[config.mk]
export PLATFORM = ihp-sg13g2
export DESIGN_NAME = pc_fetch_sequencer
export DESIGN_NICKNAME = d
export VERILOG_FILES = /design/src/rtl/pc_fetch_sequencer.sv
export SDC_FILE = /design/constraint.sdc
export NUM_CORES = 1
export LEC_CHECK = 0
export BUFFER_PORTS_ARGS = -buffer_cell sg13g2_buf_2
export CORE_MARGIN = 18
export CORE_UTILIZATION = 50
export CTS_BUF_LIST = sg13g2_buf_2
export CTS_CLUSTER_SIZE = 8
export DETAILED_ROUTE_END_ITERATION = 8
export PLACE_DENSITY = 0.76
export SLEW_MARGIN = 20
export SYNTH_ARGS = -nofsm -noshare
export SYNTH_HDL_FRONTEND = slang
export SYNTH_SLANG_ARGS = --single-unit
[constraint.sdc]
create_clock -name clk -period 3.7 [get_ports clk]
set_input_delay 0.37 -clock clk [delete_from_list [all_inputs] [get_ports clk]]
set_output_delay 0.37 -clock clk [all_outputs]
set_load 0.03 [all_outputs]
[src/rtl/pc_fetch_sequencer.sv]
// Instruction-fetch sequencer around the fetch PC of the MIPS core.
// Issues req/ack reads to instruction memory, buffers one instruction for
// decode with stall back-pressure, and applies exception / branch / jump
// redirects. A read already on the bus when a redirect arrives cannot be
// abandoned, so it is completed in DRAIN and its data thrown away.
module pc_fetch_sequencer #(
    parameter logic [31:0] RESET_VECTOR = 32'h0000_0000,
    parameter logic [31:0] EXC_VECTOR   = 32'h0000_0080
) (
    input  logic        clk,
    input  logic        rst,
    output logic        imem_req,
    output logic [31:0] imem_addr,
    input  logic        imem_ack,
    input  logic [31:0] imem_rdata,
    output logic        instr_valid,
    output logic [31:0] instr,
    output logic [31:0] instr_pc,
    input  logic        stall,
    input  logic        redirect_valid,
    input  logic [31:0] redirect_pc,
    input  logic        exc,
    output logic [31:0] pc_o,
    output logic        misalign_err
);

    typedef enum logic [1:0] {
        IDLE  = 2'd0,
        FETCH = 2'd1,
        HAVE  = 2'd2,
        DRAIN = 2'd3
    } state_t;

    state_t      state_q, state_d;
    logic [31:0] pc_q, pc_d;
    logic [31:0] addr_q, addr_d;
    logic [31:0] instr_q, instr_d;
    logic [31:0] ipc_q, ipc_d;
    logic        valid_q, valid_d;
    logic        req_q, req_d;
    logic        misalign_q;

    logic        redir_s;
    logic        misalign_s;
    logic [31:0] target_s;

    // Redirect decode: exception beats a misaligned target, which beats a plain redirect.
    always_comb begin
        redir_s    = exc | redirect_valid;
        misalign_s = ~exc & redirect_valid & (redirect_pc[1:0] != 2'b00);
        if (exc || misalign_s) begin
            target_s = EXC_VECTOR;
        end else begin
            target_s = redirect_pc;
        end
    end

    // Next-state logic for the fetch FSM, PC and the decode buffer.
    always_comb begin
        state_d = state_q;
        pc_d    = pc_q;
        instr_d = instr_q;
        ipc_d   = ipc_q;
        valid_d = valid_q;
        case (state_q)
            IDLE: begin
                state_d = FETCH;
                if (redir_s) begin
                    pc_d = target_s;
                end else begin
                    pc_d = pc_q;
                end
            end
            FETCH: begin
                if (redir_s) begin
                    // A completing read is simply dropped; a pending one must drain.
                    pc_d = target_s;
                    if (imem_ack) begin
                        state_d = FETCH;
                    end else begin
                        state_d = DRAIN;
                    end
                end else if (imem_ack) begin
                    instr_d = imem_rdata;
                    ipc_d   = pc_q;
                    valid_d = 1'b1;
                    pc_d    = pc_q + 32'd4;
                    state_d = HAVE;
                end else begin
                    state_d = FETCH;
                end
            end
            HAVE: begin
                if (redir_s) begin
                    // Flush the buffered instruction even if decode is stalled.
                    valid_d = 1'b0;
                    pc_d    = target_s;
                    state_d = FETCH;
                end else if (!stall) begin
                    valid_d = 1'b0;
                    state_d = FETCH;
                end else begin
                    state_d = HAVE;
                end
            end
            DRAIN: begin
                if (redir_s) begin
                    pc_d = target_s;
                end else begin
                    pc_d = pc_q;
                end
                if (imem_ack) begin
                    state_d = FETCH;
                end else begin
                    state_d = DRAIN;
                end
            end
            default: begin
                state_d = IDLE;
                valid_d = 1'b0;
            end
        endcase
    end

    // Bus address follows the new PC when a fetch starts and is frozen otherwise (DRAIN keeps the old one).
    always_comb begin
        if (state_d == FETCH) begin
            addr_d = pc_d;
        end else begin
            addr_d = addr_q;
        end
        req_d = (state_d == FETCH) || (state_d == DRAIN);
    end

    // State and output registers; reset drops any outstanding memory request.
    always_ff @(posedge clk or negedge rst) begin
        if (!rst) begin
            state_q    <= IDLE;
            pc_q       <= RESET_VECTOR;
            addr_q     <= RESET_VECTOR;
            req_q      <= 1'b0;
            instr_q    <= 32'h0000_0000;
            ipc_q      <= 32'h0000_0000;
            valid_q    <= 1'b0;
            misalign_q <= 1'b0;
        end else begin
            state_q    <= state_d;
            pc_q       <= pc_d;
            addr_q     <= addr_d;
            req_q      <= req_d;
            instr_q    <= instr_d;
            ipc_q      <= ipc_d;
            valid_q    <= valid_d;
            misalign_q <= misalign_s;
        end
    end

    assign imem_req     = req_q;
    assign imem_addr    = addr_q;
    assign instr_valid  = valid_q;
    assign instr        = instr_q;
    assign instr_pc     = ipc_q;
    assign pc_o         = pc_q;
    assign misalign_err = misalign_q;

endmodule

# Word level (Yosys, flattened, before mapping)
# Index checks and enable logic that the tools add are counted.
# word_totals
reg_bits	133
out_inout_bits	131
elab_cells	46
# op_classes
add_sub_neg	1
n_eq_ne	8
muxes	16
bitwise	5
n_reduce_logical	8
# ops
operator	count
two-way mux 32 bit	4
one-hot mux 32 bit (2 select lines)	1
adder 32 x 3 -> 32 bit, second input constant	1
two-way mux 2 bit	5
one-hot mux 2 bit (4 select lines)	1
== test 2 bit, second input constant	3
== test 2 x 1 -> 1 bit, second input constant	2
two-way mux 1 bit	4
inequality test 2 bit, second input constant	2
AND reduction 4 bit	1
nonzero test 2 bit	2
inequality test 3 bit, second input constant	1
AND reduction 3 bit	1
OR reduction 3 bit	1
AND 1 bit	2
zero test 2 bit	1
logical OR 1 bit	2
NOT 1 bit	2
one-hot mux 1 bit (2 select lines)	1
bitwise OR 1 bit	1

# Logic depth before layout (Yosys ltp)
# Gate-level depths: netlist of the first run.
# depth
ltp_word	7
mapped_depth	9
ltp_nobuf	6

# Worst setup path after synthesis of the first run
# OpenSTA, ideal clock, no wires.
# synth_timing
path_kind	register to register
startpoint	register pc_q[8] (netlist: pc_o[8])
endpoint	register addr_q[16] (netlist: imem_addr[16])
setup_ns	0.122
t_arrival_ns	1.275
path_slack_ns	2.303
path_stages_with_launch	8
path_buffers	2
path_cell_list	dfrbpq_1 -> buf_8 -> nand4_1 -> buf_4 -> nor4_2 -> mux2_2 -> nand2b_1 -> mux2_1
# synth_via
elab_chain_len	4
# synth_lines
element	line	text
start, declared	35	logic [31:0] pc_q, pc_d;
start signal, assigned	148	pc_q <= pc_d;
adder 32 x 3 -> 32 bit	87	pc_d = pc_q + 32'd4;
two-way mux 32 bit	83	end else if (imem_ack) begin
two-way mux 32 bit	75	if (redir_s) begin
one-hot mux 32 bit (2 select lines)	65	case (state_q)
via pc_d[16]	35	
end signal, assigned	149	addr_q <= addr_d;
end, declared	36	logic [31:0] addr_q, addr_d;
# The timed path passes the listed nets, and every way through them passes these cells.
# A chain may end at the register's enable or synchronous reset.

# Final worst setup path of the first run
# layout_timing
startpoint	register state_q[1]
endpoint	register addr_q[5] (netlist: imem_addr[5])
# layout_via
elab_chain_len	3
# layout_lines
element	line	text
start, declared	34	state_t state_q, state_d;
start signal, assigned	147	state_q <= state_d;
== test 2 bit, or another cell as far along	65	
one-hot mux 2 bit (4 select lines) / OR reduction 3 bit (equally long branches)	n/a	
== test 2 x 1 -> 1 bit / one-hot mux 32 bit (2 select lines) (equally long branches)	127, 65	
# Parallel ways exist; a longest one is shown, timed or not.

==> results.md, run 1 <==
* Commonest non-fill, non-tap cell in the layout: buf_2
* Hold Violations, Final at 0
* First-pass GRT wire length at 35400 um
* Final worst path period share at 45.7%
* Area growth, synth to finish at 19.4%
* Share of layout cells above drive strength 1 at 35.0%
* Gr usage total at 9.43%
* Status: finished with violations
* I/O Buffers at 200
* Initial antenna violation count at 0
* Number of buffers created by CTS at 49
* Yosys cell types at 32
* Largest net degree at the start of global routing at 17
* Setup crit start kind: flop
* Fillers at 1064
* Hold Path Class: in2reg
* # Max-Cap Violations at 0
* Vias in the first global route at ~4800
* Wirelength per Cell at 32.0 um
* Hpwl dp at 18800 um
* Post-synth net total at 555
* Kind of critical path: reg2reg
* Max Root-Sink Buffers at 3
* Non-filler instance count after layout at 740
* Rel. slew slack at 82.6%
* Clock sinks at between 100 and 150
* Place WS at about 1600 ps
* Vias at ~4500
* Largest fanout on the critical path at 8
* Post-layout net count at 808
* Syn_area_per_cell at 22.2 um^2
* Metal4 wire length at 598 um
* Layout Skew at 27.6 ps
* Worst skew pair latency at 420 ps
* Max VDD drop at 2970 uV
* Lkg Pwr at 589 nW
* Post-layout min period at 1690 ps
* CTS tree: built
* DRT Metal2 WL at ~12000 um
* Post-CTS sizing at 0
* Clock root buffer: buf_2
* H-tree Lvls at 5
* #FFs+latches synth at 132
* Max Slew Vio Count at 0
* Mapped Area at roughly 11000 um^2
* Row Count at 38
* Post-synthesis sequential area ratio at 60.0%
* Tot Pwr at about 3.2 mW
* Initial Utilization at roughly half
* Final WL at approximately 24000 um
* Worst setup EP type: flop
* Critical path data arrival time at 1970 ps
* Max Clock Freq at 591 MHz
* Final ANT Viol Nets at 0
* Core area at 21000 um^2
* Setup tns final at 0 ps
* Sequential Area at 6470 um^2
* Min-Delay Path Depth at 3
* Synthesized instance count at 485
* Die height at 183 um
* # IOs at 201
* Pwr Density at 249 nW/um^2
* Max-fanout violation count at 1
* Initial drt markers at 274
* Tap cells at 0
* Metal3 WL at 11300 um
* Worst Tran Pin Value at 437 ps
* Register-to-Register Path Depth at 6
* Clock transition at path regs at ~70 ps
* Ys Warns at 1
* Multi-input combinational cell area at about 3700 um^2
* Final worst slack at 2010 ps
* CTS Hold Buffers Added at 0
* DRT Pass-1 Iters at 4
* Commonest non-fill, non-tap cells in the layout: 250 x buf_2, 132 x dfrbpq_1, 85 x mux2_1, 45 x buf_1, 36 x o21ai_1
* Post-route cell area at 12900 um^2
* Average vias per placed instance at 6.03
* Dpl cells at 687
* Failing checks: fanout limit
* CP Data Required Time at roughly 4000 ps
* GR Overflow Total at 0
* Area of the die at 33400 um^2
* Ant. Diodes at 0
* RSZ-0062 raised after global routing: false
* # setup viols final at 0
* Die Wd at 183 um
* Drt drc at 0
* GPL Wtd Cong at between 0.5 and 0.6
* Post-CTS Setup Repair Bufs at 0
* DP Area at around 12000 um^2
* Setup slack, reg-to-reg at roughly 2000 ps
==> logic make-up after synthesis <==
kind of cell / share of synthesized area, %
and+or+nand+nor: 10.4
DFF: 60.0
buffers and inverters: 5.62
muxes: 15.0
xor gates and xnor gates: 3.23
AOI/OAI and AO/OA: 5.70
==> cells in the mapped netlist <==
library cell	instances	area [um^2]
dfrbpq_1	132	6470
mux2_1	85	1540
o21ai_1	36	327
nand2_1	31	225
nand3_1	18	163
buf_4	16	232
buf_2	15	136
inv_1	13	70.8
nand4_1	13	142
xor2_1	13	189
nor2_1	12	87.1
xnor2_1	11	160
a21o_1	9	114
buf_1	9	65.3
a21oi_1	8	72.6
a22oi_1	8	86.8
nand2b_1	8	72.6
and2_1	7	63.5
nor4_1	7	76.2
nor3_1	6	54.4
and4_1	5	72.6
buf_8	4	94.3
mux2_2	4	79.8
nor2b_1	4	36.3
nand3b_1	3	38.1
or3_2	2	29.0
a221oi_1	1	14.5
inv_2	1	7.26
nor3_2	1	16.3
nor4_2	1	21.8
or2_1	1	9.07
or4_1	1	14.5
==> registers in the layout (all words and copies together) (netlist names) <==
| register | count |
|---|---|
| imem_addr | 32 |
| instr | 32 |
| instr_pc | 32 |
| instr_valid | 1 |
| misalign_err | 1 |
| pc_o | 32 |
| state_q | 2 |
==> power breakdown <==
part | internal (mW) | switching, mW
Clock | 0.263 | 0.353
Combinational | 0.182 | 0.260
Sequential | 2.10 | 0.0552
==> worst max-delay path: stages (launching register included) <==
cell and delay, ps:
dfrbpq_1 260, nand3b_1 140, a21o_1 230, and2_1 230, buf_1 240, buf_1 250, mux2_1 210
==> through the flow <==
step	hold WS [ps]	utilization, %
3_3_place_gp	293	59.0
3_5_place_dp	298	59.0
6_report	126	61.2
5_1_grt	59.2	61.2
2_1_floorplan	368	-
4_1_cts	99.7	61.2
==> per-layer routing <==
layer   track usage [%]  part of all wire, %  vias to the layer above
Metal5                0                    0                        -
Metal2             22.6                   50                     2088
Metal1                -                    -                     2293
Metal4           0.0808                  2.5                        0
Metal3             15.8                   48                       82
==> path summary, 6_finish.rpt <==
| kind | startpoint | to |
|---|---|---|
| min in group asynchronous | rst | pc_o[21] |
| hold reg to reg | imem_addr[27] | imem_addr[27] |
| max in group asynchronous | rst | imem_addr[22] |
| setup / recovery | state_q[1] | imem_addr[5] |
| setup reg to reg | state_q[1] | imem_addr[5] |
| hold / removal | redirect_pc[19] | pc_o[19] |
==> layout make-up <==
cell class | instances | share of cell area (%)
clock buffers | 49 | 3.45
clock inverters | 4 | 0.169
inverters | 14 | 0.606
multi-input cells | 295 | 28.8
flip-flops and latches | 132 | 50.3
repair buffers | 246 | 16.7
(Power assumes the default switching activity.)
==> run 2: changes to the inputs <==
- ABC_AREA: default -> 1
- CORE_UTILIZATION: 50 -> 48
- PLACE_DENSITY: 0.76 -> 0.77
- clock period: 3.7 -> 1.5 ns (I/O delays scaled with it)
==> run 2 against run 1 <==
  * The flow still finishes with violations (fanout limit)
  * Cell count grew 28%
  * Setup slack lost 1900 ps
  * Worst hold slack worse by 41 ps
  * Total power rose to 2.7 times the previous value
  * Largest cell class unchanged
  * Largest power group unchanged
==> results.md, run 2 <==
* Gr usage total at 11.0% (was 9.43%)
* Mapped Area at 10700 um^2 (was 10800 um^2)
* Max Root-Sink Buffers at 3 (unchanged)
* Post-route cell area at 14400 um^2 (was 12900 um^2)
* Largest fanout on the critical path at 8 (unchanged)
* Metal4 wire length at 1060 um (was 598 um)
* Post-synth top cells: 132 x dfrbpq_1, 96 x nand2_1, 60 x inv_1, 55 x mux2_1, 49 x nor2_1 (was 132 x dfrbpq_1, 85 x mux2_1, 36 x o21ai_1, 31 x nand2_1, 18 x nand3_1)
* DRT Metal2 WL at 14400 um (was 11800 um)
* # Max-Cap Violations at 0 (unchanged)
* Compound-Gate Fraction of Synth Area at 6.77% (was 5.70%)
* First-pass GRT wire length at 42400 um (was 35400 um)
* CP Data Required Time at 1810 ps (was 3980 ps)
* Largest family of logic cells by synthesized area: simple AND/OR/NAND/NOR gates (was multiplexers)
* Ys Warns at 1 (unchanged)
* Pwr Density at 599 nW/um^2 (was 249 nW/um^2)
* Critical path data arrival time at 1740 ps (was 1970 ps)
* Vias at 5534 (was 4463)
* Area growth, synth to finish at 34.4% (was 19.4%)
* Clock sinks at 132 (unchanged)
* Synth area leaders: dfrbpq_1 61%, mux2_1 9.3%, nand2_1 6.5% (was dfrbpq_1 60%, mux2_1 14%, o21ai_1 3.0%)
* Area of the die at 34300 um^2 (was 33400 um^2)
* Status: finished with violations (unchanged)
* Post-layout net count at 1012 (was 808)
* Rel. slew slack at 87.8% (was 82.6%)
* Die Wd at 185 um (was 183 um)
* I/O Buffers at 200 (unchanged)
* Average vias per placed instance at 5.86 (was 6.03)
* Cell-by-cell trace of the critical path: dlygate4sd3_1 -> buf_2 -> nor2_1 -> inv_1 -> nor2_1 -> buf_2 -> buf_8 -> buf_1 -> mux2_1 (was nand3b_1 -> a21o_1 -> and2_1 -> buf_1 -> buf_1 -> mux2_1)
* Number of buffers created by CTS at 49 (unchanged)
* Die height at 185 um (was 183 um)
* Worst skew pair latency at 430 ps (was 420 ps)
* Worst Tran Pin Value at 306 ps (was 437 ps)
* Failing checks: fanout limit (unchanged)
* Highest routed layer: Metal5 (was Metal4)
* Largest net degree at the start of global routing at 17 (unchanged)
* Post-layout min period at 1430 ps
* Top-count cell post-synth: dfrbpq_1 (unchanged)
* Final ANT Viol Nets at 0 (unchanged)
* Setup crit start kind: primary input (was flop)
* Post-synthesis sequential area ratio at 60.5% (was 60.0%)
* Layout Skew at 21.0 ps (was 27.6 ps)
* Synth top area share at 60.5% (was 60.0%)
* Drt drc at 0 (unchanged)
* Family with the most delay on the worst path: buffers and inverters (unchanged)
* Share of layout cells above drive strength 1 at 31.7% (was 35.0%)
* Kind of critical path: in2reg (was reg2reg)
* Ant. Diodes at 0 (unchanged)
* Wirelength per Cell at 30.4 um (was 32.0 um)
* Utilization after layout at 65.5% (was 61.2%)
* Hold Violations, Final at 0 (unchanged)
* Fillers at 1079 (was 1064)
* Synthesized instance count at 582 (was 485)
* H-tree Lvls at 5 (unchanged)
* GR Overflow Total at 0 (unchanged)
* Lkg Pwr at 572 nW (was 589 nW)
* Hold Path Class: in2reg (unchanged)
* Worst setup EP type: flop (unchanged)
* Vias in the first global route at 5744 (was 4796)
* # setup viols final at 0 (unchanged)
* Final WL at 28700 um (was 23700 um)
* DRT Pass-1 Iters at 5 (was 4)
* Max VDD drop at 8380 uV (was 2970 uV)
* Tap cells at 0 (unchanged)
* Max Slew Vio Count at 0 (unchanged)
* Slowest-stage cell, CP: dlygate4sd3_1 (was dfrbpq_1)
* Mux share of post-synthesis cell area at 9.34% (was 15.0%)
* #FFs+latches synth at 132 (unchanged)
* Simple logic cell fraction of the synthesized area at 17.5% (was 10.4%)
* Core area at 21900 um^2 (was 21000 um^2)
* Clock transition at path regs at 50 ps (was 70 ps)
* Final worst path period share at 95.4%
* Row Count at 39 (was 38)
* Post-synth top area cell: dfrbpq_1 (unchanged)
* Initial Utilization at 48.7% (was 51.3%)
* Commonest non-fill, non-tap cells in the layout: 258 x buf_2, 124 x dfrbpq_1, 95 x nand2_1, 65 x dlygate4sd3_1, 64 x inv_1 (was 250 x buf_2, 132 x dfrbpq_1, 85 x mux2_1, 45 x buf_1, 36 x o21ai_1)
* Max-fanout violation count at 1 (unchanged)
* Crit-path max cell delay at 370 ps (was 260 ps)
* Metal3 WL at 13100 um (was 11300 um)
* Post-synthesis xor/xnor area fraction at 0.543% (was 3.23%)
* Initial drt markers at 303 (was 274)
* Post-synth net total at 652 (was 555)
* RSZ-0062 raised after global routing: true (was false)
* # IOs at 201 (unchanged)
* Commonest non-fill, non-tap cell in the layout: buf_2 (unchanged)
* Yosys cell types at 26 (was 32)
* GPL Wtd Cong at 0.535 (was 0.530)
* Syn_area_per_cell at 18.4 um^2 (was 22.2 um^2)
* WP buf/inv at 6 (was 2)
* Top_reg_cell synth: dfrbpq_1 (unchanged)
* Hpwl dp at 21200 um (was 18800 um)
* CTS tree: built (unchanged)
* Initial antenna violation count at 0 (unchanged)
* Clock root buffer: buf_2 (unchanged)
* Max Clock Freq at 699 MHz
* DP Area at 12800 um^2 (was 12400 um^2)
[run 2: changes by cell type after synthesis, moves of 9 or more]
cell     change
mux2_1      -30
inv_1       +47
nand3_1     +10
buf_4       -14
xor2_1      -13
nor2_1      +37
nand2_1     +65
a21o_1       -9
nand2_2     +11
a21oi_1     +26
[run 2: power by group]
| group | total, mW | switching [mW] | internal (mW) |
|---|---|---|---|
| logic | 1.53 | 0.917 | 0.617 |
| registers | 5.51 | 0.185 | 5.32 |
| clock network | 1.56 | 0.913 | 0.649 |
[run 2: stage by stage]
step                cells  hold slack, ps  worst slack [ps]  setup TNS [ps]  power, mW
floorplan             582             209               267               0       6.31
global placement      819             280               143               0       6.93
detailed placement    819             282              71.8               0       6.97
CTS                   937            37.7              97.4               0       8.56
global route          944            39.9             -4.09           -4.09       8.88
finish                944            85.3              69.7               0       8.61
[run 2: cell type report]
type / count / area, um^2 / area share (%)
inverters: 65 / 374 / 2.60
multi-input cells: 363 / 3660 / 25.5
clock buffers: 49 / 445 / 3.09
flip-flops and latches: 132 / 6480 / 45.1
clock inverters: 4 / 21.8 / 0.152
repair buffers: 331 / 3390 / 23.6
[run 2: path summary, 6_finish.rpt]
path,from,to,slack [ps],depth (start not counted)
max in group asynchronous,rst,instr[2],1020,3
min,redirect_valid,pc_o[0],90,4
min reg2reg,instr_pc[2],instr_pc[2],300,2
min in group asynchronous,rst,instr_pc[23],100,2
max reg2reg,pc_o[2],imem_addr[28],90,14
max,exc,instr[30],70,9
[run 2: what timing repair did]
item                                   4_1_cts  5_1_grt
setup buffers                                0        7
setup endpoints to repair                    0       15
hold buffers                                65        0
gates resized for setup                      0       13
endpoints found under the hold margin       73        0
[run 2: kinds of logic (layout without fill, tap and decap cells)]
family                 count (synthesis)  count (layout)
multiplexers                          55              55
buffers and inverters                 87             449
AND/OR/NAND/NOR                      226             226
XOR/XNOR                               4               4
flip-flops                           132             132
AO/OA/AOI/OAI                         78              78
[run 2: metal layers]
metal	up-vias	global-route usage (%)
Metal1	2727	-
Metal2	2631	26.9
Metal3	172	17.6
Metal4	4	0.473
Metal5	-	0
[run 2: worst register-to-register path, stage delays in order, from the launching register on]
cell and delay, ps:
dfrbpq_2 220, nand2_2 90, nor2_2 90, nand2b_2 110, nor2_2 90, buf_1 100
nand2b_2 60, nor2_2 120, nand3_1 100, nand2_1 60, nand2_1 50, nand2_1 50
nand2_2 60, nand2_2 40, nand2_2 40
==> run 3: changes to the inputs <==
- ABC_AREA: 1 -> default
==> run 3 against run 2 <==
  * Total power down 6.0%
  * The run still ends with fanout limit unresolved
  * Cell count fell by 11%
  * Register-to-register slack about the same
  * Via count is 11% lower
  * Sequential cell count is the same
  * Utilization shrank 0.29 points
==> results.md, run 3 (same netlist as run 1, synthesis figures left out) <==
* Status: finished with violations (unchanged)
* Failing checks: fanout limit (unchanged)
* RSZ-0062 raised after global routing: false (was true)
* Final WL at 26600 um (was 28700 um)
* Hpwl dp at 19900 um (was 21200 um)
* Gr usage total at 10.2% (was 11.0%)
* Max-fanout violation count at 1 (unchanged)
* Area growth, synth to finish at 33.1% (was 34.4%)
* Die Wd at 186 um (was 185 um)
* Commonest non-fill, non-tap cell in the layout: buf_2 (unchanged)
* GR Overflow Total at 0 (unchanged)
* Clock transition at path regs at 60 ps (was 50 ps)
* Crit-path max cell delay at 250 ps (was 370 ps)
* Setup tns final at 0 ps (unchanged)
* CTS tree: built (unchanged)
* Utilization after layout at 65.2% (was 65.5%)
* Initial drt markers at 248 (was 303)
* Kind of critical path: reg2reg (was in2reg)
* Post-layout net count at 907 (was 1012)
* First-pass GRT wire length at 39400 um (was 42400 um)
* Metal3 GRT Util at 15.9% (was 17.6%)
* Initial Utilization at 49.0% (was 48.7%)
* Cell-by-cell trace of the critical path: nand4_1 -> buf_1 -> nor4_2 -> buf_1 -> mux2_2 -> nand2b_1 -> mux2_1 (was dlygate4sd3_1 -> buf_2 -> nor2_1 -> inv_1 -> nor2_1 -> buf_2 -> buf_8 -> buf_1 -> mux2_1)
* Worst skew pair latency at 430 ps (about the same)
* # setup viols final at 0 (unchanged)
* Place WS at 88.5 ps (was 71.8 ps)
* Layout Skew at 27.2 ps (was 21.0 ps)
* # Max-Cap Violations at 0 (unchanged)
* Max Clock Freq at 702 MHz (was 699 MHz)
* Max Root-Sink Buffers at 3 (unchanged)
* Final ANT Viol Nets at 0 (unchanged)
* Lkg Pwr at 591 nW (was 572 nW)
* Metal4 usage at 0.0522% (was 0.473%)
* Critical path data arrival time at 1730 ps (was 1740 ps)
* Drt drc at 0 (unchanged)
* Worst setup EP type: flop (unchanged)
* Hold Violations, Final at 0 (unchanged)
* Post-layout min period at 1420 ps (was 1430 ps)
* Dpl cells at 718 (was 819)
* Area of the die at 34500 um^2 (was 34300 um^2)
* Setup crit start kind: flop (was primary input)
* Post-route cell area at 14300 um^2 (was 14400 um^2)
* # IOs at 201 (unchanged)
* Average vias per placed instance at 5.87 (was 5.86)
* GPL Wtd Cong at 0.526 (was 0.535)
* H-tree Lvls at 5 (unchanged)
* Rel. slew slack at 86.6% (was 87.8%)
* Final worst path period share at 95.0% (was 95.4%)
* Ant. Diodes at 0 (unchanged)
* Commonest non-fill, non-tap cells in the layout: 262 x buf_2, 132 x dfrbpq_1, 85 x mux2_1, 66 x dlygate4sd3_1, 57 x buf_1 (was 258 x buf_2, 124 x dfrbpq_1, 95 x nand2_1, 65 x dlygate4sd3_1, 64 x inv_1)
* Max VDD drop at 11300 uV (was 8380 uV)
* Vias at 4925 (was 5534)
* Slowest-stage cell, CP: dfrbpq_1 (was dlygate4sd3_1)
* Worst path most repeated cell: buf_1
* DP Area at 12800 um^2 (about the same)
* Clock root buffer: buf_2 (unchanged)
* Clock sinks at 132 (unchanged)
* Pwr Density at 564 nW/um^2 (was 599 nW/um^2)
* Max Slew Vio Count at 0 (unchanged)
* Initial antenna violation count at 0 (unchanged)
* Share of layout cells above drive strength 1 at 33.5% (was 31.7%)
* Non-filler instance count after layout at 839 (was 944)
* I/O Buffers at 200 (unchanged)
* GRT busiest layer: Metal2 (unchanged)
* Row Count at 39 (unchanged)
* Final worst slack at 75.3 ps (was 69.7 ps)
* Tap cells at 0 (unchanged)
* Wirelength per Cell at 31.7 um (was 30.4 um)
* Die height at 186 um (was 185 um)
* DRT Pass-1 Iters at 4 (was 5)
* Worst Tran Pin Value at 336 ps (was 306 ps)
* Metal2 GRT Util at 26.0% (was 26.9%)
* Hold Path Class: in2reg (unchanged)
* Largest net degree at the start of global routing at 17 (unchanged)
* Number of buffers created by CTS at 49 (unchanged)
* Vias in the first global route at 5207 (was 5744)
* Core area at 22000 um^2 (was 21900 um^2)
* Largest fanout on the critical path at 6 (was 8)
* CP Data Required Time at 1810 ps (about the same)
-- run 3: final timing paths --
check	start	endpoint	slack [ps]	cells past startpoint
min	stall	instr_valid	50	5
max reg2reg	pc_o[9]	imem_addr[17]	80	7
min reg2reg	imem_addr[26]	imem_addr[26]	310	2
max in group asynchronous	rst	pc_o[27]	680	4
min in group asynchronous	rst	imem_addr[4]	340	2
max	pc_o[9]	imem_addr[17]	80	7
-- run 3: per-layer routing --
metal / wire [um] / share of wire [%] / up-vias
Metal5: 0 / 0 / -
Metal4: 401 / 1.5 / 0
Metal3: 11700 / 44 / 75
Metal1: - / - / 2503
Metal2: 14400 / 54 / 2347
-- run 3: per-stage QoR --
step           hold slack, ps  power, mW
2_1_floorplan             247       6.00
3_3_place_gp              289       6.49
3_5_place_dp              296       6.51
4_1_cts                  28.8       8.09
5_1_grt                  11.2       8.36
6_report                 46.1       8.09
-- run 3: cell type report --
type,count,area (um^2)
multi-input cells,295,3710
repair buffers,345,3630
flip-flops and latches,132,6470
fillers,1026,7660
clock buffers,49,445
clock inverters,4,21.8
inverters,14,78.0
-- run 3: power by group --
part	switching [mW]	internal, mW	total, mW
clock	0.873	0.648	1.52
sequential	0.134	5.17	5.31
combinational	0.694	0.571	1.27
total	1.70	6.39	8.09
-- run 3: what timing repair did --
item                                    in CTS  in global routing
setup buffers                                0                  2
gates resized for setup                      0                  1
hold buffers                                66                  0
endpoints found under the setup margin       0                  5
hold endpoints to repair                    77                  0
-- run 3: worst max-delay path, delay by kind of cell, from the launching register on --
kind | cells | cell delay [ps]
buf+inv | 2 | 350
flops | 1 | 250
simple gates | 3 | 390
mux | 2 | 340
